==> src/rtl/xgmii_lpbk_pkg.sv <==
// Shared XGMII constants, frame-state encoding and control-character helpers
// for the loopback/bypass multiplexer.
package xgmii_lpbk_pkg;

  localparam logic [63:0] XGMII_IDLE_D = 64'h0707_0707_0707_0707;
  localparam logic [7:0]  XGMII_IDLE_C = 8'hFF;
  localparam logic [7:0]  XGMII_START  = 8'hFB;
  localparam logic [7:0]  XGMII_TERM   = 8'hFD;
  localparam logic [7:0]  XGMII_ERR    = 8'hFE;

  typedef enum logic {
    IDLE,
    IN_FRAME
  } frm_st_e;

  typedef struct packed {
    logic [63:0] d;
    logic [7:0]  c;
  } xgmii_word_t;

  // Start is only recognised in lane 0.
  function automatic logic is_start(input logic [63:0] d, input logic [7:0] c);
    return c[0] && (d[7:0] == XGMII_START);
  endfunction

  // Terminate may sit in any lane.
  function automatic logic has_term(input logic [63:0] d, input logic [7:0] c);
    logic t;
    t = 1'b0;
    for (int i = 0; i < 8; i++) begin
      if (c[i] && (d[8*i +: 8] == XGMII_TERM)) t = 1'b1;
    end
    return t;
  endfunction

endpackage

==> src/rtl/xgmii_frm_trk.sv <==
// Frame-state tracker for one port on one stream.
//   state    | meaning
//   IDLE     | between frames; a mode change is allowed for this port
//   IN_FRAME | start seen, waiting for terminate
module xgmii_frm_trk
  import xgmii_lpbk_pkg::*;
(
  input  logic        clk_i,
  input  logic        rst_n_i,
  input  logic        vld_i,
  input  logic [63:0] d_i,
  input  logic [7:0]  c_i,
  output logic        idle_o,
  output logic        start_o
);

  frm_st_e st_q;
  logic    start_w;
  logic    term_w;

  assign start_w = is_start(d_i, c_i);
  assign term_w  = has_term(d_i, c_i);
  assign idle_o  = (st_q == IDLE);
  assign start_o = vld_i && start_w;

  // Follow frame boundaries of words tagged with this port; start+term in one word stays IDLE.
  always_ff @(posedge clk_i or negedge rst_n_i) begin
    if (!rst_n_i) begin
      st_q <= IDLE;
    end else if (vld_i) begin
      case (st_q)
        IDLE:     if (start_w && !term_w) st_q <= IN_FRAME;
        IN_FRAME: if (term_w) st_q <= IDLE;
        default:  st_q <= IDLE;
      endcase
    end
  end

endmodule

==> src/rtl/xgmii_lpbk_mux.sv <==
// Time-multiplexed XGMII loopback/bypass mux. Per port, rx carries either the
// looped tx stream or the external stream; modes switch only between frames.
// Optional build macro XGMII_LPBK_ERR_INJ_EN adds per-port error injection.
module xgmii_lpbk_mux
  import xgmii_lpbk_pkg::*;
#(
  parameter int PORTS  = 4,
  parameter int PORT_W = (PORTS > 1) ? $clog2(PORTS) : 1,
  parameter int DELAY  = 2,
  parameter int CNT_W  = 32
) (
  input  logic                   I_156m25_clk,
  input  logic                   I_rst_n,
  input  logic [63:0]            I_xgmii_txd,
  input  logic [7:0]             I_xgmii_txc,
  input  logic [PORT_W-1:0]      I_xgmii_txport_num,
  input  logic [63:0]            I_ext_rxd,
  input  logic [7:0]             I_ext_rxc,
  input  logic [PORT_W-1:0]      I_ext_rxport_num,
  input  logic [PORTS-1:0]       I_lpbk_req,
`ifdef XGMII_LPBK_ERR_INJ_EN
  input  logic [PORTS-1:0]       I_err_inj,
`endif
  input  logic                   I_cnt_clr,
  output logic [63:0]            O_xgmii_rxd,
  output logic [7:0]             O_xgmii_rxc,
  output logic [PORT_W-1:0]      O_xgmii_rxport_num,
  output logic [PORTS-1:0]       O_lpbk_active,
  output logic [PORTS*CNT_W-1:0] O_lpbk_frm_cnt
);

  localparam int TAGS = 2 ** PORT_W;

  logic [PORTS-1:0] tx_hit;
  logic [PORTS-1:0] tx_idle;
  logic [PORTS-1:0] tx_start;
  logic [PORTS-1:0] ex_idle;
  logic [PORTS-1:0] ex_start;

  logic [PORTS-1:0] active_q;
  logic [PORTS-1:0] active_d;
  logic [PORTS-1:0] mode_upd;

  // Tags beyond PORTS index zero-padding and therefore always select external.
  logic [TAGS-1:0]  active_tag;
  logic             sel_tx;
  logic             tx_term_w;
  logic [PORTS-1:0] cnt_inc;

  xgmii_word_t       s0_w;
  logic [PORT_W-1:0] s0_port;
  xgmii_word_t       pipe_q [DELAY];
  logic [PORT_W-1:0] port_q [DELAY];
  logic [CNT_W-1:0]  cnt_q  [PORTS];

  for (genvar p = 0; p < PORTS; p++) begin : g_port
    logic ex_hit;
    assign tx_hit[p] = (I_xgmii_txport_num == PORT_W'(p));
    assign ex_hit    = (I_ext_rxport_num == PORT_W'(p));

    xgmii_frm_trk u_tx_trk (
      .clk_i   (I_156m25_clk),
      .rst_n_i (I_rst_n),
      .vld_i   (tx_hit[p]),
      .d_i     (I_xgmii_txd),
      .c_i     (I_xgmii_txc),
      .idle_o  (tx_idle[p]),
      .start_o (tx_start[p])
    );

    xgmii_frm_trk u_ex_trk (
      .clk_i   (I_156m25_clk),
      .rst_n_i (I_rst_n),
      .vld_i   (ex_hit),
      .d_i     (I_ext_rxd),
      .c_i     (I_ext_rxc),
      .idle_o  (ex_idle[p]),
      .start_o (ex_start[p])
    );

    assign O_lpbk_frm_cnt[p*CNT_W +: CNT_W] = cnt_q[p];
  end

  // A request is only accepted while both streams are between frames and no frame is starting.
  assign mode_upd   = tx_idle & ex_idle & ~tx_start & ~ex_start;
  assign active_d   = (mode_upd & I_lpbk_req) | (~mode_upd & active_q);
  assign active_tag = TAGS'(active_q);
  assign sel_tx     = active_tag[I_xgmii_txport_num];
  assign tx_term_w  = has_term(I_xgmii_txd, I_xgmii_txc);
  assign cnt_inc    = tx_hit & {PORTS{sel_tx && tx_term_w}};

`ifdef XGMII_LPBK_ERR_INJ_EN
  logic [PORTS-1:0] inj_arm_q;
  logic [PORTS-1:0] inj_pend_q;
  logic             inj_fire;

  assign inj_fire = sel_tx && |(tx_hit & inj_pend_q);

  // Arm on request, go pending at the next looped start, fire on that port's following tx word.
  always_ff @(posedge I_156m25_clk or negedge I_rst_n) begin
    if (!I_rst_n) begin
      inj_arm_q  <= '0;
      inj_pend_q <= '0;
    end else begin
      for (int p = 0; p < PORTS; p++) begin
        if (sel_tx && tx_hit[p]) begin
          if (inj_pend_q[p]) begin
            inj_pend_q[p] <= 1'b0;
          end else if (inj_arm_q[p] && tx_start[p]) begin
            inj_pend_q[p] <= 1'b1;
            inj_arm_q[p]  <= 1'b0;
          end
        end
        if (I_err_inj[p]) inj_arm_q[p] <= 1'b1;
      end
    end
  end
`endif

  // Stage 0: pick the source word with the mode registered before this cycle.
  always_comb begin
    s0_w.d  = sel_tx ? I_xgmii_txd : I_ext_rxd;
    s0_w.c  = sel_tx ? I_xgmii_txc : I_ext_rxc;
    s0_port = sel_tx ? I_xgmii_txport_num : I_ext_rxport_num;
`ifdef XGMII_LPBK_ERR_INJ_EN
    if (inj_fire) begin
      s0_w.d[15:8] = XGMII_ERR;
      s0_w.c[1]    = 1'b1;
    end
`endif
  end

  // Per-port mode register.
  always_ff @(posedge I_156m25_clk or negedge I_rst_n) begin
    if (!I_rst_n) active_q <= '0;
    else          active_q <= active_d;
  end

  // Fixed-latency shift pipeline; reset flushes every stage to idle.
  always_ff @(posedge I_156m25_clk or negedge I_rst_n) begin
    if (!I_rst_n) begin
      for (int i = 0; i < DELAY; i++) begin
        pipe_q[i] <= {XGMII_IDLE_D, XGMII_IDLE_C};
        port_q[i] <= '0;
      end
    end else begin
      pipe_q[0] <= s0_w;
      port_q[0] <= s0_port;
      for (int i = 1; i < DELAY; i++) begin
        pipe_q[i] <= pipe_q[i-1];
        port_q[i] <= port_q[i-1];
      end
    end
  end

  // Saturating looped-frame counters; clear wins over increment.
  always_ff @(posedge I_156m25_clk or negedge I_rst_n) begin
    if (!I_rst_n) begin
      for (int p = 0; p < PORTS; p++) cnt_q[p] <= '0;
    end else if (I_cnt_clr) begin
      for (int p = 0; p < PORTS; p++) cnt_q[p] <= '0;
    end else begin
      for (int p = 0; p < PORTS; p++) begin
        if (cnt_inc[p] && (cnt_q[p] != '1)) cnt_q[p] <= cnt_q[p] + CNT_W'(1);
      end
    end
  end

  assign O_xgmii_rxd        = pipe_q[DELAY-1].d;
  assign O_xgmii_rxc        = pipe_q[DELAY-1].c;
  assign O_xgmii_rxport_num = port_q[DELAY-1];
  assign O_lpbk_active      = active_q;

endmodule

==> config.mk <==
export PLATFORM = asap7
export DESIGN_NAME = xgmii_lpbk_mux
export DESIGN_NICKNAME = d
export VERILOG_FILES = /design/src/rtl/xgmii_lpbk_pkg.sv /design/src/rtl/xgmii_frm_trk.sv /design/src/rtl/xgmii_lpbk_mux.sv
export SDC_FILE = /design/constraint.sdc
export NUM_CORES = 1
export LEC_CHECK = 0
export BUFFER_PORTS_ARGS = -buffer_cell BUFx2_ASAP7_75t_R
export CAP_MARGIN = 25
export CORE_ASPECT_RATIO = 1.1
export CORE_MARGIN = 0.5
export CORE_UTILIZATION = 55
export CORNER = BC
export CTS_BUF_LIST = BUFx16f_ASAP7_75t_R
export DETAILED_ROUTE_END_ITERATION = 12
export GPL_TIMING_DRIVEN = 0
export PLACE_DENSITY = 0.89
export SYNTH_ARGS = -nofsm -noshare
export SYNTH_HDL_FRONTEND = slang
export SYNTH_HIERARCHICAL = 1
export SYNTH_MINIMUM_KEEP_SIZE = 0
export SYNTH_SLANG_ARGS = --single-unit
==> constraint.sdc <==
# times in ps, capacitances in fF
create_clock -name I_156m25_clk -period 355 [get_ports I_156m25_clk]
set_input_delay 0 -clock I_156m25_clk [delete_from_list [all_inputs] [get_ports I_156m25_clk]]
set_output_delay 0 -clock I_156m25_clk [all_outputs]
set_load 2 [all_outputs]
==> asap7_excerpts/config.mk <==
# From asap7/config.mk (excerpt)
# A value set with ?= is a default, which the design's own settings replace.
export DONT_USE_CELLS          = *x1p*_ASAP7* *xp*_ASAP7*
export DONT_USE_CELLS          += SDF* ICG*
export IO_PLACER_H             ?= M4
export IO_PLACER_V             ?= M5
export PLACE_DENSITY ?= 0.60
export MIN_ROUTING_LAYER       ?= M2
export MIN_CLK_ROUTING_LAYER   ?= M4
export MAX_ROUTING_LAYER       ?= M7
==> asap7_excerpts/tech.lef <==
# From asap7/lef/asap7_tech_1x_201209.lef (excerpt)
LAYER M2
  TYPE ROUTING ;
  DIRECTION HORIZONTAL ;
  WIDTH 0.018 ;
  PITCH 0.045 0.036 ;
END M2
LAYER M3
  TYPE ROUTING ;
  DIRECTION VERTICAL ;
  PITCH 0.036 ;
  WIDTH 0.018 ;
END M3
LAYER M4
  TYPE ROUTING ;
  DIRECTION HORIZONTAL ;
  PITCH 0.048 ;
  WIDTH 0.024 ;
END M4
LAYER M5
  TYPE ROUTING ;
  DIRECTION VERTICAL ;
  PITCH 0.048 ;
  WIDTH 0.024 ;
END M5
LAYER M6
  TYPE ROUTING ;
  DIRECTION HORIZONTAL ;
  PITCH 0.064 ;
  WIDTH 0.032 ;
END M6
LAYER M7
  TYPE ROUTING ;
  DIRECTION VERTICAL ;
  PITCH 0.064 ;
  WIDTH 0.032 ;
  TYPE ROUTING ;
  DIRECTION VERTICAL ;
END M7
# From asap7/lef/asap7sc7p5t_28_R_1x_220121a.lef (excerpt)
SITE asap7sc7p5t
  CLASS CORE ;
  SIZE 0.054 BY 0.270 ;
END asap7sc7p5t
==> asap7_excerpts/setRC.tcl <==
# From asap7/setRC.tcl (excerpt)
# kohm/um and fF/um, for estimates until the routed wires are extracted.
set_layer_rc -layer M2 -resistance 4.62311E-02 -capacitance 1.84542E-01
set_layer_rc -layer M3 -resistance 3.63251E-02 -capacitance 1.53955E-01
set_layer_rc -layer M4 -resistance 2.03083E-02 -capacitance 1.89434E-01
set_layer_rc -layer M5 -resistance 1.93005E-02 -capacitance 1.71593E-01
set_layer_rc -layer M6 -resistance 1.18619E-02 -capacitance 1.76146E-01
set_layer_rc -layer M7 -resistance 1.25311E-02 -capacitance 1.47030E-01
set_wire_rc -signal -resistance 3.23151E-02 -capacitance 1.73323E-01
set_wire_rc -clock -resistance 5.13971E-02 -capacitance 1.44549E-01
==> asap7_excerpts/cells.lib <==
/* Parts of the Liberty data used for synthesis and timing (excerpt, values as in the source). It
   holds, for a selection of cell families, the type with the most total area after synthesis (run
   1). Some cells of the worst setup path after layout (run 1) are included. Delay tables are given
   for some arcs of that path. All files have the units and conditions of the first. Other cells,
   attributes and tables are omitted. */
/* asap7/lib/NLDM/asap7sc7p5t_INVBUF_RVT_FF_nldm_220122.lib.gz */
library (asap7sc7p5t_INVBUF_RVT_FF_nldm_211120) {
  delay_model : table_lookup;
  capacitive_load_unit (1,ff);
  leakage_power_unit : "1pW";
  time_unit : "1ps";
  voltage_unit : "1V";
  nom_temperature : 0;
  nom_voltage : 0.77;
  operating_conditions (PVT_0P77V_0C) {
    process : 1;
    temperature : 0;
    voltage : 0.77;
  }
  cell (INVx1_ASAP7_75t_R) {
    area : 0.04374;
    leakage_power () {
      value : 32.6162;
    }
    pin (Y) {
      direction : output;
      function : "!A";
      max_capacitance : 46.08;
    }
    pin (A) {
      direction : input;
      capacitance : 0.683716;
      rise_capacitance : 0.683678;
      fall_capacitance : 0.683716;
    }
  }
}
/* asap7/lib/NLDM/asap7sc7p5t_SIMPLE_RVT_FF_nldm_211120.lib.gz */
library (asap7sc7p5t_SIMPLE_RVT_FF_nldm_250407) {
  lu_table_template (delay_template_7x7) {
    variable_1 : input_net_transition;
    variable_2 : total_output_net_capacitance;
  }
  cell (AND3x1_ASAP7_75t_R) {
    area : 0.08748;
    pin (Y) {
      direction : output;
      function : "(A * B * C)";
      max_capacitance : 46.08;
      timing () {
        related_pin : "A";
        timing_sense : positive_unate;
        timing_type : combinational;
        cell_rise (delay_template_7x7) {
          index_1 ("5, 10, 20, 40, 80, 160, 320");
          index_2 ("0.72, 1.44, 2.88, 5.76, 11.52, 23.04, 46.08");
          values ( \
            "16.0344, 18.6404, 23.0903, 31.0843, 46.3355, 76.5464, 136.823", \
            "17.3127, 19.9042, 24.3472, 32.3537, 47.6155, 77.8285, 138.107", \
            "19.8466, 22.4517, 26.9087, 34.9106, 50.1874, 80.3965, 140.697", \
            "23.2598, 25.891, 30.4629, 38.6268, 53.9673, 84.1819, 144.492", \
            "28.0943, 30.7526, 35.2763, 43.4149, 58.9087, 89.3045, 149.595", \
            "34.8629, 37.6854, 42.2992, 50.426, 65.7889, 96.2693, 156.899", \
            "44.3464, 47.5245, 52.4611, 60.7998, 76.2058, 106.644, 167.15" \
          );
        }
      }
    }
    pin (A) {
      direction : input;
      capacitance : 0.653322;
      rise_capacitance : 0.652422;
      fall_capacitance : 0.653322;
    }
    pin (B) {
      direction : input;
      capacitance : 0.612447;
      rise_capacitance : 0.612447;
      fall_capacitance : 0.601276;
    }
    pin (C) {
      direction : input;
      capacitance : 0.645417;
      rise_capacitance : 0.645417;
      fall_capacitance : 0.633478;
    }
  }
  cell (AND4x1_ASAP7_75t_R) {
    area : 0.10206;
    cell_leakage_power : 60.849;
    leakage_power () {
      value : 60.849;
    }
    pin (Y) {
      direction : output;
      function : "(A * B * C * D)";
      max_capacitance : 46.08;
    }
    pin (A) {
      direction : input;
      capacitance : 0.65759;
      rise_capacitance : 0.656388;
      fall_capacitance : 0.65759;
    }
    pin (B) {
      direction : input;
      capacitance : 0.613859;
      rise_capacitance : 0.613859;
      fall_capacitance : 0.603316;
    }
    pin (C) {
      direction : input;
      capacitance : 0.612111;
      rise_capacitance : 0.612111;
      fall_capacitance : 0.600632;
    }
    pin (D) {
      direction : input;
      capacitance : 0.630056;
      rise_capacitance : 0.630056;
      fall_capacitance : 0.617848;
    }
  }
  cell (XNOR2x2_ASAP7_75t_R) {
    area : 0.16038;
    pin (Y) {
      direction : output;
      function : "(A * B) + (!A * !B)";
      max_capacitance : 92.16;
      timing () {
        related_pin : "B";
        timing_sense : non_unate;
        timing_type : combinational;
        cell_rise (delay_template_7x7) {
          index_1 ("5, 10, 20, 40, 80, 160, 320");
          index_2 ("1.44, 2.88, 5.76, 11.52, 23.04, 46.08, 92.16");
          values ( \
            "20.2804, 22.5535, 26.6155, 34.3538, 49.5949, 79.9903, 140.713", \
            "21.748, 24.0141, 28.081, 35.8203, 51.0566, 81.4498, 142.173", \
            "24.3823, 26.647, 30.717, 38.4573, 53.7024, 84.1071, 144.818", \
            "27.984, 30.251, 34.3231, 42.0639, 57.2969, 87.6904, 148.423", \
            "33.1852, 35.4639, 39.5367, 47.2814, 62.5536, 92.9038, 153.617", \
            "40.6356, 42.9341, 47.0218, 54.7773, 70.0252, 100.459, 161.107", \
            "51.6216, 53.9281, 58.0407, 65.8239, 81.1063, 111.496, 172.279" \
          );
        }
      }
    }
    pin (A) {
      direction : input;
      capacitance : 1.08224;
      rise_capacitance : 1.07583;
      fall_capacitance : 1.08224;
    }
    pin (B) {
      direction : input;
      capacitance : 1.01434;
      rise_capacitance : 1.01434;
      fall_capacitance : 0.918217;
    }
  }
}
/* asap7/lib/NLDM/asap7sc7p5t_SEQ_RVT_FF_nldm_220123.lib */
library (asap7sc7p5t_SEQ_RVT_FF_nldm_220123) {
  cell (DFFASRHQNx1_ASAP7_75t_R) {
    area : 0.37908;
    leakage_power () {
      value : 190.671;
    }
    pin (QN) {
      direction : output;
      function : "IQN";
      max_capacitance : 46.08;
    }
    pin (CLK) {
      direction : input;
      capacitance : 0.503152;
      rise_capacitance : 0.503152;
      fall_capacitance : 0.502958;
    }
    pin (D) {
      direction : input;
      capacitance : 0.623429;
      rise_capacitance : 0.623429;
      fall_capacitance : 0.620511;
    }
    pin (RESETN) {
      direction : input;
      capacitance : 0.802909;
      rise_capacitance : 0.802909;
      fall_capacitance : 0.800303;
    }
    pin (SETN) {
      direction : input;
      capacitance : 1.16446;
      rise_capacitance : 1.16211;
      fall_capacitance : 1.16446;
    }
    ff (IQN,IQNN) {
      clear : "!SETN";
      clocked_on : "CLK";
      next_state : "!D";
      preset : "!RESETN";
    }
  }
}
# Word-level counts from Yosys, hierarchy flattened

Cells that the tools add are included.

Add/sub/neg operators: 4
Shifts and indexed selects: 0
Divide/modulo/power cells: 0
Multiply operators: 0
Magnitude comparators: 1
Muxes and demuxes: 38
Bitwise operators: 18
Eq/ne operators: 28
Reduce and logical (&&, ||, !) cells: 41

Operators with widths:

| operator                | number |
|---|---|
| $eq A8 B8 Y1 const B    | 18 |
| $add A32 B1 Y32 const B | 4 |
| $mux W128               | 1 |
| $mux W32                | 4 |
| $ne A32 B32 Y1 const B  | 4 |
| $mux W64                | 1 |
| $logic_and A1 B1 Y1     | 33 |
| $and A4 B4 Y4           | 6 |
| $mux W1                 | 21 |
| $pmux W1 S2             | 8 |
| $not A4 Y4              | 3 |
| $eq A2 B2 Y1 const B    | 4 |
| $mux W8                 | 1 |
| $not A1 Y1              | 8 |
| $reduce_bool A2 Y1      | 4 |
| $eq A2 B1 Y1 const B    | 2 |
| $logic_not A2 Y1        | 2 |
| $or A4 B4 Y4            | 1 |
| $lt A2 B3 Y1 const B    | 1 |
| $bmux W1 S2             | 1 |
| $logic_not A1 Y1        | 2 |
| $mux W2                 | 1 |

RAM bits: 0
Output and inout bits: 206
Bits of input ports: 155
Bits in read-only memories: 0
Memories: 0
Word-level logic and storage cells: 149
Register bits: 288
Bits in latches: 0

# Depth between registers and ports, before layout

Gate-level depths: netlist (run 1).

Word-level depth: 15
Gate-level depth with buffers: 10
Gate-level depth less buffers: 7

# Cells and area by module

Netlist (run 1), hierarchy kept.

Modules (own cells, without submodules):

| module         | seq. area each (um^2) | area each (um^2) | cells each | times used |
|---|---|---|---|---|
| xgmii_lpbk_mux | 106.142               | 196.072          | 1374       | 1 |
| xgmii_frm_trk  | 0.379                 | 3.689            | 40         | 8 |

# Worst setup path before layout (run 1)

OpenSTA, ideal clock, no wires.

Kind: register to register
From: register cnt_q, in the netlist O_lpbk_frm_cnt[0]
To: register cnt_q, in the netlist O_lpbk_frm_cnt[23]
Required time: 340.4 ps
Setup slack: 82.2 ps
Clock period less this slack: 272.8 ps
Arrival: 258.2 ps
Cell stages (with the launch flop): 8
Setup time: 14.6 ps
Buffers on the path: 0
Cell sequence: DFFASRHQNx1 -> OR5x1 -> OR4x2 -> OR3x1 -> NOR3x1 -> AND3x1 -> XNOR2x2 -> AND2x2

Cells in the longest elaborated chain, start to end: 3

Ends and longest elaborated chain:

| element                                                  | RTL line              | RTL |
|---|---|---|
| from (decl)                                              | xgmii_lpbk_mux.sv:54  | `logic [CNT_W-1:0] cnt_q [PORTS];` |
| $add A32 B1 Y32 / $ne A32 B32 Y1 (equally long branches) | xgmii_lpbk_mux.sv:164 | `if (cnt_inc[p] && (cnt_q[p] != '1)) cnt_q[p] <= cnt_q[p] + CNT_W'(1);` |
| $mux W32 / $logic_and A1 B1 Y1 (equally long branches)   | xgmii_lpbk_mux.sv:164 |  |
| $mux W128 / $reduce_bool A2 Y1 (equally long branches)   | --                    |  |

Several ways; a longest one is shown, not always the timed one. The select of a mux whose other input is x is not followed.
A chain may end at the register's enable or synchronous reset.

# Final worst setup path (run 1)

Same ends and word-level chain as after synthesis.

# The excerpt's cells in the synthesized netlist (run 1)

Cells by type:

| cell                          | number | area of all instances (um^2) |
|---|---|---|
| DFFASRHQNx1                   | 288    | 109.175 |
| INVx1                         | 385    | 16.840 |
| AND4x1                        | 146    | 14.901 |
| AND3x1                        | 119    | 10.410 |
| XNOR2x2                       | 26     | 4.170 |
| types not in the excerpt (30) | 730    | 70.086 |
| all cells                     | 1694   | 225.582 |

# Cell delays on the worst setup path of the routed design (run 1)

With extracted wires. A load is pins plus wire; the timer also models wire resistance, so a delay can differ from the table's value at that load.

Kind: register to register
Clock arrival at the launching flip-flop: 54.2 ps

Arcs:

| cell        | pins    | transitions | wire delay to the input (ps) | input transition (ps) | fanout | load (fF) | cell delay (ps) | arrival at the output (ps) |
|---|---|---|---|---|---|---|---|---|
| DFFASRHQNx1 | CLK->QN | rise->fall  | 0.0                          | 14.0                  | 5      | 5.50      | 57.7            | 111.9 |
| OR5x1       | A->Y    | fall->fall  | 1.0                          | 41.0                  | 7      | 6.09      | 50.6            | 163.5 |
| OR4x2       | B->Y    | fall->fall  | 1.3                          | 40.4                  | 6      | 5.44      | 45.0            | 209.8 |
| OR3x1       | B->Y    | fall->fall  | 0.9                          | 23.9                  | 5      | 4.25      | 33.4            | 244.1 |
| NOR3x1      | C->Y    | fall->rise  | 0.3                          | 27.3                  | 5      | 4.32      | 22.1            | 266.5 |
| AND3x1      | A->Y    | rise->rise  | 0.5                          | 36.4                  | 5      | 5.85      | 37.7            | 304.7 |
| XNOR2x2     | B->Y    | rise->rise  | 0.8                          | 40.2                  | 1      | 0.59      | 26.7            | 332.2 |
| AND2x2      | B->Y    | rise->rise  | 0.0                          | 7.2                   | 1      | 0.83      | 14.1            | 346.3 |

Arrival: 346.4 ps
Required time: 393.7 ps
Setup slack: 47.3 ps

==> out/metrics.yaml, run 1 <==
status: "complete, no violations"
antennaDiodeCount: 0
holdPathEnd: "g_port[3].u_tx_trk/st_q"
die_h_um: 22.2
hold_violations: 0
drt_iter0_drc: 554
powerDensity_nw_per_um2: 11000
slowest_stage: "DFFASRHQNx1"
cts_buffer_depth: 3
final_util_pct: 76.8
die_area_um2: 452
post-cts-setup-buffers: 0
coreArea_um2: 405
synth.most_common_cell: "INVx1"
io-pin-count: 361
grt_max_degree: 87
h-tree-depth: 1
wl_um: 6940
setup_violations: 0
grtUsageTotal_pct: 18.1
cap_violations: 0
wl_m2_um: 1830
reg2reg_depth: 7
wire_per_inst_um: 2.31
via_per_inst: 7.16
postSynthCellCount: 1694
r2r-end: "O_lpbk_frm_cnt[23]"
yosys-top-cells-count: "INVx1 (385), DFFASRHQNx1 (288), AND4x1 (146)"
endpoint_kind: "flip-flop"
nets: 2991
dp_slack_ps: 56.0
cp_cell_sequence: "OR5x1 > OR4x2 > OR3x1 > NOR3x1 > AND3x1 > XNOR2x2 > AND2x2"
ys_top_cells_by_area: "DFFASRHQNx1 (48%), INVx1 (7.5%), AND4x1 (6.6%)"
tns_ps: 0
hpwl_um: 4470
ys_ff_latch: 288
hold_depth: 6
slew_viol_final: 0
ys_async_sr_fraction_pct: 100
syn-cell-area_um2: 226
io_buffers: 357
root_buffer: "BUFx16f"
dr.pass1.iters: 4
period_share_pct: 86.7
seqCellArea_um2: 109
hp-class: "in2reg"
synth_ff_type: "DFFASRHQNx1"
grt_pass1_wl_um: 10500
overflow: 0
final_layout_size_suffix_gt1_share_pct: 43.7
num_rows: 78
die_x_um: 20.3
hp-start: "I_xgmii_txd[6]"
route.detailed.drc: 0
route.m4.wl_um: 1060
yosys.area.top_type: "DFFASRHQNx1"
crit_arrival_ps: 346
finalClockSkew_ps: 7.44
ys_warn_count: 40
multi_input_area_um2: 89.4
clock_sinks: 288
cts_tree: "done"
power.total_uw: 3410
max_freq_ghz: 3.25
r2r_start: "O_lpbk_frm_cnt[0]"
critPathLaunchType: "flip-flop"
fillers: 1750
synth_top_area_share_pct: 48.4
drtAntennaViolNets: 0
post_synth_num_cell_types: 35
p_leak_uw: 0.156
grt_pass1_vias: 20100
clk_pin_slew_ps: 14
setup_slack_ps: 47.3
cts-buffers-inserted: 16
reg2reg_slack_ps: 47
syn_area_per_cell_um2: 0.133
relSlewSlack_pct: 12.6
syn_to_final_growth_pct: 37.8
start_util_pct: 55.7
peakVddDrop_mv: 5.98
gp_congestion: 0.607
rsz0062_at_grt: "no"
tightest_slew_ps: 280
clk_latency_ps: 58
required_ps: 394
fin_crit_ps: 308
crit_path_max_fanout: 7
vias: 21500
path_class: "reg2reg"
ys_seq_area_share_pct: 48.4
m3_wirelength_um: 3670
critPathMaxStageDelay_ps: 58
-- metal layers --
layer / vias up / share of wire, % / global-route usage (%)
M5: 6 / 5.4 / 5.93
M3: 2399 / 53 / 40.8
M6: 2 / 0.072 / 0.0848
M1: 7576 / - / -
M2: 11100 / 26 / 36.8
M4: 387 / 15 / 4.76
M7: - / 0.043 / 0.0738
-- state kept, by name, summed over array words and instances (netlist names), 4 cells and up --
| name | flops |
|---|---|
| g_port.u_tx_trk/st_q | 4 |
| O_xgmii_rxd | 64 |
| O_xgmii_rxc | 8 |
| pipe_q | 72 |
| O_lpbk_active | 4 |
| O_lpbk_frm_cnt | 128 |
| g_port.u_ex_trk/st_q | 4 |
-- worst max path at each step --
stage | startpoint | to | slack (ps) | cells after the start
final | O_lpbk_frm_cnt[0] | O_lpbk_frm_cnt[23] | 47 | 7
after global routing | O_lpbk_frm_cnt[0] | O_lpbk_frm_cnt[23] | 41 | 7
after CTS | O_lpbk_frm_cnt[0] | O_lpbk_frm_cnt[23] | 51 | 7
after detailed placement | O_lpbk_frm_cnt[0] | O_lpbk_frm_cnt[23] | 56 | 7
after global placement | I_rst_n | pipe_q[130] | -194 | 1
after floorplan | O_lpbk_frm_cnt[0] | O_lpbk_frm_cnt[23] | 82 | 7
-- report_power, final --
part           internal, uW  switching [uW]  leakage [uW]
clock network           449             436       0.00595
registers              1210            79.6        0.0316
logic                   638             591         0.118
total                  2300            1110         0.156
-- area by class of cell --
cell class | instances | area share (%)
Sequential cell | 288 | 35.1
Inverter | 393 | 5.57
Multi-Input combinational cell | 881 | 28.8
Timing Repair Buffer | 845 | 20.1
Clock inverter | 10 | 0.211
Tie cell | 288 | 4.05
Tap cell | 156 | 1.46
Buffer | 123 | 2.98
Clock buffer | 17 | 1.75
-- placed cells by master (no fill, tap or decap), types with 41 or more instances in the layout --
cell         Yosys  final
AO21x1         111    111
OR3x1           51     51
INVx1          385    387
AND2x2         112    112
OA211x2         41     41
AND4x1         146    146
OR4x1           64     64
BUFx2          114    955
TIEHIx1          9    288
DFFASRHQNx1    288    288
AND3x1         119    119
-- per-stage QoR --
stage | hold WS, ps | std cells | cell area (um^2)
2_1_floorplan | -25.8 | 1973 | 238
3_3_place_gp | 15.2 | 2486 | 268
3_5_place_dp | 0.936 | 2489 | 269
4_1_cts | 0.561 | 3001 | 311
5_1_grt | 2.13 | 3001 | 311
6_report | 6.71 | 3001 | 311
-- worst max-delay path, delay by kind of cell, from the launching register on --
kind                      cells  cell delay [ps]
and+or+nand+nor               6              203
DFF                           1               58
xor gates and xnor gates      1               27
-- kinds of logic after synthesis --
logic type / synth area share, %
buffers and inverters: 11.8
AND/OR/NAND/NOR: 25.4
flip-flops: 48.4
other: 0.175
AO/OA/AOI/OAI: 12.4
XOR/XNOR: 1.85
-- repair_timing --
action,4_1_cts,5_1_grt
hold buffers,485,0
resized for setup,0,0
endpoints found under the hold margin,340,0
endpoints found under the setup margin,0,0
(Power assumes the default switching activity.)
==> run 2, diff against run 1 <==
--- a/config.mk
+++ b/config.mk
@@ -16,4 +16,5 @@
 export GPL_TIMING_DRIVEN = 0
 export PLACE_DENSITY = 0.89
+export SKIP_LAST_GASP = 1
 export SYNTH_ARGS = -nofsm -noshare
 export SYNTH_HDL_FRONTEND = slang
==> constraint.sdc (replaced) <==
# times in ps, capacitances in fF
create_clock -name I_156m25_clk -period 355 [get_ports I_156m25_clk]
set_input_delay 88.75 -clock I_156m25_clk [delete_from_list [all_inputs] [get_ports I_156m25_clk]]
set_output_delay 88.75 -clock I_156m25_clk [all_outputs]
set_load 2 [all_outputs]
==> out/metrics.yaml, run 2 (same netlist as run 1, synthesis figures left out) <==
status: "complete, no violations"
crit_arrival_ps: 349  # +2 ps
dp.cells: 2489  # unchanged
hp-class: "reg2reg"
grtUsageTotal_pct: 14.6  # -3.5 points
holdWs_ps: 25.0  # +18.3 ps
rsz0062_at_grt: "no"
grt_pass1_wl_um: 8500  # -19%
critPathMaxStageDelay_ps: 58  # about the same
largest_register_ffs: 128  # unchanged
wl_um: 5640  # -19%
io-pin-count: 361  # unchanged
critPathBufInv: 0  # unchanged
max_freq_ghz: 3.23  # -0.67%
powerDensity_nw_per_um2: 11100  # +1.3%
clk_pin_slew_ps: 19  # +5 ps
tns_ps: 0  # unchanged
period_share_pct: 87.3  # +0.59 points
die_h_um: 22.2  # unchanged
seqCellArea_um2: 109  # unchanged
antennaDiodeCount: 0  # unchanged
dr.pass1.iters: 4  # unchanged
h-tree-depth: 1  # unchanged
tightest_slew_ps: 242  # -37.1 ps
die_x_um: 20.3  # unchanged
route.detailed.drc: 0  # unchanged
fin_cells: 2516  # -16%
setup_violations: 0  # unchanged
drtAntennaViolNets: 0  # unchanged
gp_congestion: 0.607  # unchanged
root_buffer: "BUFx16f"
overflow: 0  # unchanged
fillers: 2050  # +17%
path_delay_family: "simple AND/OR/NAND/NOR gates"
cts-buffers-inserted: 16  # unchanged
num_rows: 78  # unchanged
slowest_stage: "DFFASRHQNx1"
nets: 2506  # -16%
p_leak_uw: 0.134  # -14%
hold_violations: 0  # unchanged
coreArea_um2: 405  # unchanged
via_per_inst: 7.17  # +0.18%
final_cell_mix: "BUFx2 (470), INVx1 (387), DFFASRHQNx1 (288), TIEHIx1 (288), AND4x1 (146)"
drt_iter0_drc: 428  # -23%
grt_max_degree: 87  # unchanged
peakVddDrop_mv: 6.11  # +2.1%
relSlewSlack_pct: 24.2  # +12 points
crit_path_max_fanout: 7  # unchanged
hpwl_um: 4470  # unchanged
finalClockSkew_ps: 5.95  # -1.50 ps
final_layout_size_suffix_gt1_share_pct: 32.1  # -12 points
vias: 18000  # -16%
cts_buffer_depth: 3  # unchanged
multi_input_area_um2: 89.4  # unchanged
die_area_um2: 452  # unchanged
path_class: "reg2reg"
final_common_cell: "BUFx2"
cp_cell_sequence: "OR5x1 > OR4x2 > OR3x1 > NOR3x1 > AND3x1 > XNOR2x2 > AND2x2"
fin_crit_ps: 310  # +2.08 ps
wire_per_inst_um: 2.24  # -3.2%
required_ps: 394  # about the same
syn_to_final_growth_pct: 22.1
io_buffers: 357  # unchanged
postPlaceCellArea_um2: 269  # unchanged
holdBufCountCts: 0  # -100%
finalInstanceArea_um2: 276  # -11%
cap_violations: 0  # unchanged
endpoint_kind: "flip-flop"
post-cts-setup-buffers: 0  # unchanged
grt_pass1_vias: 16500  # -18%
critPathLaunchType: "flip-flop"
clock_sinks: 288  # unchanged
cts_resized: 0  # unchanged
start_util_pct: 55.7  # unchanged
cts_tree: "done"
clk_latency_ps: 57  # about the same
slew_viol_final: 0  # unchanged
==> run 2: stage by stage <==
step                      setup WS, ps  util (%)  power, uW
final                             45.2      68.0       3060
after global placement            -283      66.3       2190
after floorplan                   59.3         -       1870
after detailed placement          12.4      66.5       2190
after global routing              41.2      68.0       3140
after CTS                         50.8      68.0       3060
==> run 2: routing by layer <==
metal	vias to the layer above	wire [um]	share of wire, %	GRT usage, %
M6	0	0	0	0
M4	232	876	16	5.11
M7	-	0	0	0
M5	0	213	3.8	3.47
M1	6606	-	-	-
M2	9515	1630	29	31.2
M3	1694	2920	52	31.7
==> run 2: worst paths after layout <==
check | startpoint | end | slack, ps | depth (start not counted)
max | O_lpbk_frm_cnt[0] | O_lpbk_frm_cnt[23] | 45 | 7
max reg2reg | O_lpbk_frm_cnt[0] | O_lpbk_frm_cnt[23] | 45 | 7
min | pipe_q[142] | O_xgmii_rxd[62] | 25 | 1
min in group asynchronous | I_rst_n | O_lpbk_frm_cnt[11] | 32 | 1
max in group asynchronous | I_rst_n | pipe_q[128] | 160 | 2
min reg2reg | pipe_q[142] | O_xgmii_rxd[62] | 25 | 1
==> run 2: report_power, final <==
part / switching (uW) / leakage, uW / internal, uW
Clock: 432 / 0.00595 / 449
Sequential: 72.6 / 0.0316 / 1210
Combinational: 477 / 0.0968 / 414
Total: 981 / 0.134 / 2070
==> run 2: area by class of cell <==
type / count / share of cell area [%]
multi-input cells: 881 / 32.5
repair buffers: 360 / 9.82
inverters: 393 / 6.28
tie cells: 288 / 4.57
well taps: 156 / 1.65
clock buffers: 17 / 1.98
flip-flops and latches: 288 / 39.6
plain buffers: 123 / 3.37
clock inverters: 10 / 0.238
==> run 3, diff against run 2 <==
Settings changed: CTS_BUF_LIST BUFx16f_ASAP7_75t_R to not set.
==> out/metrics.yaml, run 3 (same netlist as run 1, synthesis figures left out) <==
drtAntennaViolNets: 0  # unchanged
clock_sinks: 288  # unchanged
route.m4.wl_um: 879  # +0.34%
syn_to_final_growth_pct: 23.5
required_ps: 411  # +17 ps
coreArea_um2: 405  # unchanged
dr.pass1.iters: 4  # unchanged
overflow: 0  # unchanged
m3_wirelength_um: 2920  # unchanged
slew_viol_final: 0  # unchanged
grt_pass1_wl_um: 8550  # +0.61%
peakVddDrop_mv: 3.70  # -39%
wire_per_inst_um: 2.23  # -0.60%
die_h_um: 22.2  # unchanged
fillers: 2053  # +0.15%
path_class: "reg2reg"
relSlewSlack_pct: 30.1  # +5.9 points
hold_violations: 0  # unchanged
hp-class: "in2async"
cap_violations: 0  # unchanged
fin_cells: 2547  # +1.2%
period_share_pct: 86.5  # -0.77 points
die_x_um: 20.3  # unchanged
dp.cells: 2489  # unchanged
crit_path_max_fanout: 7  # unchanged
io-pin-count: 361  # unchanged
final_common_cell: "BUFx2"
critPathMaxStageDelay_ps: 57  # about the same
reg2reg_depth: 7  # unchanged
wl_um: 5670  # +0.62%
vias: 18200  # +1.1%
drt_iter0_drc: 438  # +2.3%
finalClockSkew_ps: 5.43  # -0.519 ps
critPathLaunchType: "flip-flop"
cts-buffers-inserted: 35  # +19
r2r-end: "O_lpbk_frm_cnt[23]"
grtUsageTotal_pct: 14.7  # +0.12 points
nets: 2525  # +0.76%
root_buffer: "BUFx4"
cts_resized: 0  # unchanged
hpwl_um: 4470  # unchanged
antennaDiodeCount: 0  # unchanged
tightest_slew_ps: 224  # -18.7 ps
seqCellArea_um2: 109  # unchanged
endpoint_kind: "flip-flop"
rsz0062_at_grt: "no"
critPathBufInv: 0  # unchanged
multi_input_area_um2: 89.4  # unchanged
clk_pin_slew_ps: 13  # -6 ps
largest_register_ffs: 128  # unchanged
start_util_pct: 55.7  # unchanged
final_layout_size_suffix_gt1_share_pct: 33.0  # +0.96 points
cts_tree: "done"
via_per_inst: 7.16  # -0.11%
grt_pass1_vias: 16700  # +1.0%
setup_slack_ps: 47.9  # +2.72 ps
slowest_stage: "DFFASRHQNx1"
reg2reg_slack_ps: 48  # +3 ps
holdWs_ps: 16.1  # -8.90 ps
cp_cell_sequence: "OR5x1 > OR4x2 > OR3x1 > NOR3x1 > AND3x1 > XNOR2x2 > AND2x2"
max_freq_ghz: 3.26  # +0.89%
gp_congestion: 0.607  # unchanged
io_buffers: 357  # unchanged
fin_crit_ps: 307  # -2.72 ps
num_rows: 78  # unchanged
status: "complete, no violations"
route.detailed.drc: 0  # unchanged
final_cell_mix: "BUFx2 (476), INVx1 (385), DFFASRHQNx1 (288), TIEHIx1 (288), AND4x1 (146)"
crit_arrival_ps: 363  # +14 ps
holdBufCountCts: 0  # unchanged
die_area_um2: 452  # unchanged
wl_m2_um: 1660  # +1.8%
p_leak_uw: 0.136  # +1.5%
setup_violations: 0  # unchanged
grt_max_degree: 87  # unchanged
post-cts-setup-buffers: 0  # unchanged
h-tree-depth: 2  # +1
path_delay_family: "simple AND/OR/NAND/NOR gates"
r2r_start: "O_lpbk_frm_cnt[0]"
clk_latency_ps: 70  # +14 ps
cts_buffer_depth: 3  # unchanged
tns_ps: 0  # unchanged
dp_slack_ps: 12.4  # unchanged
powerDensity_nw_per_um2: 11700  # +5.5%
run 3: cell types whose count changed in the layout (fill, tap and decap cells not counted), moves of 2 or more:
| cell | previous run | this run |
|---|---|---|
| BUFx8 | 0 | 39 |
| BUFx2 | 470 | 476 |
| INVx3 | 3 | 0 |
| BUFx4 | 0 | 5 |
| BUFx16f | 20 | 3 |
| INVx2 | 11 | 8 |
| BUFx12 | 0 | 5 |
| INVx1 | 387 | 385 |
run 3: area by class of cell:
class	instances	share of cell area, %
clock buffers	55	3.21
tie cells	288	4.52
repair buffers	360	9.71
well taps	156	1.63
multi-input cells	881	32.1
flip-flops and latches	288	39.2
clock inverters	3	0.0942
inverters	393	6.21
plain buffers	123	3.33
run 3: per-layer routing:
layer	GRT usage [%]	vias up	share of wire, %
M1	-	6656	-
M2	31.4	9692	29
M3	31.6	1678	51
M4	5.46	223	15
M5	3.77	0	3.8
M6	0	0	0
M7	0	-	0
run 3: through the flow:
step | instance area (um^2) | power [uW] | utilization [%]
detailed placement | 269 | 2190 | 66.5
floorplan | 238 | 1870 | -
global placement | 268 | 2190 | 66.3
CTS | 279 | 3260 | 68.8
global route | 279 | 3350 | 68.8
finish | 279 | 3260 | 68.8
run 3: worst max-delay path by stage:
stage / slack (ps) / cells after the start / to / start
after detailed placement: 12 / 9 / O_lpbk_frm_cnt[57] / I_xgmii_txd[2]
after global placement: -283 / 1 / pipe_q[130] / I_rst_n
after CTS: 52 / 7 / O_lpbk_frm_cnt[23] / O_lpbk_frm_cnt[0]
final: 48 / 7 / O_lpbk_frm_cnt[23] / O_lpbk_frm_cnt[0]
after floorplan: 59 / 8 / O_lpbk_frm_cnt[57] / I_xgmii_txd[2]
after global routing: 43 / 7 / O_lpbk_frm_cnt[23] / O_lpbk_frm_cnt[0]
run 3: worst register-to-register path, stage delays in order, from the launching register on:
cell and delay (ps):
DFFASRHQNx1 57, OR5x1 51, OR4x2 46, OR3x1 34, NOR3x1 22, AND3x1 39
XNOR2x2 29, AND2x2 14
run 3: power breakdown:
group | switching (uW) | internal (uW) | leakage [uW]
clock | 437 | 646 | 0.00791
sequential | 72.4 | 1210 | 0.0316
combinational | 477 | 414 | 0.0968
total | 987 | 2270 | 0.136
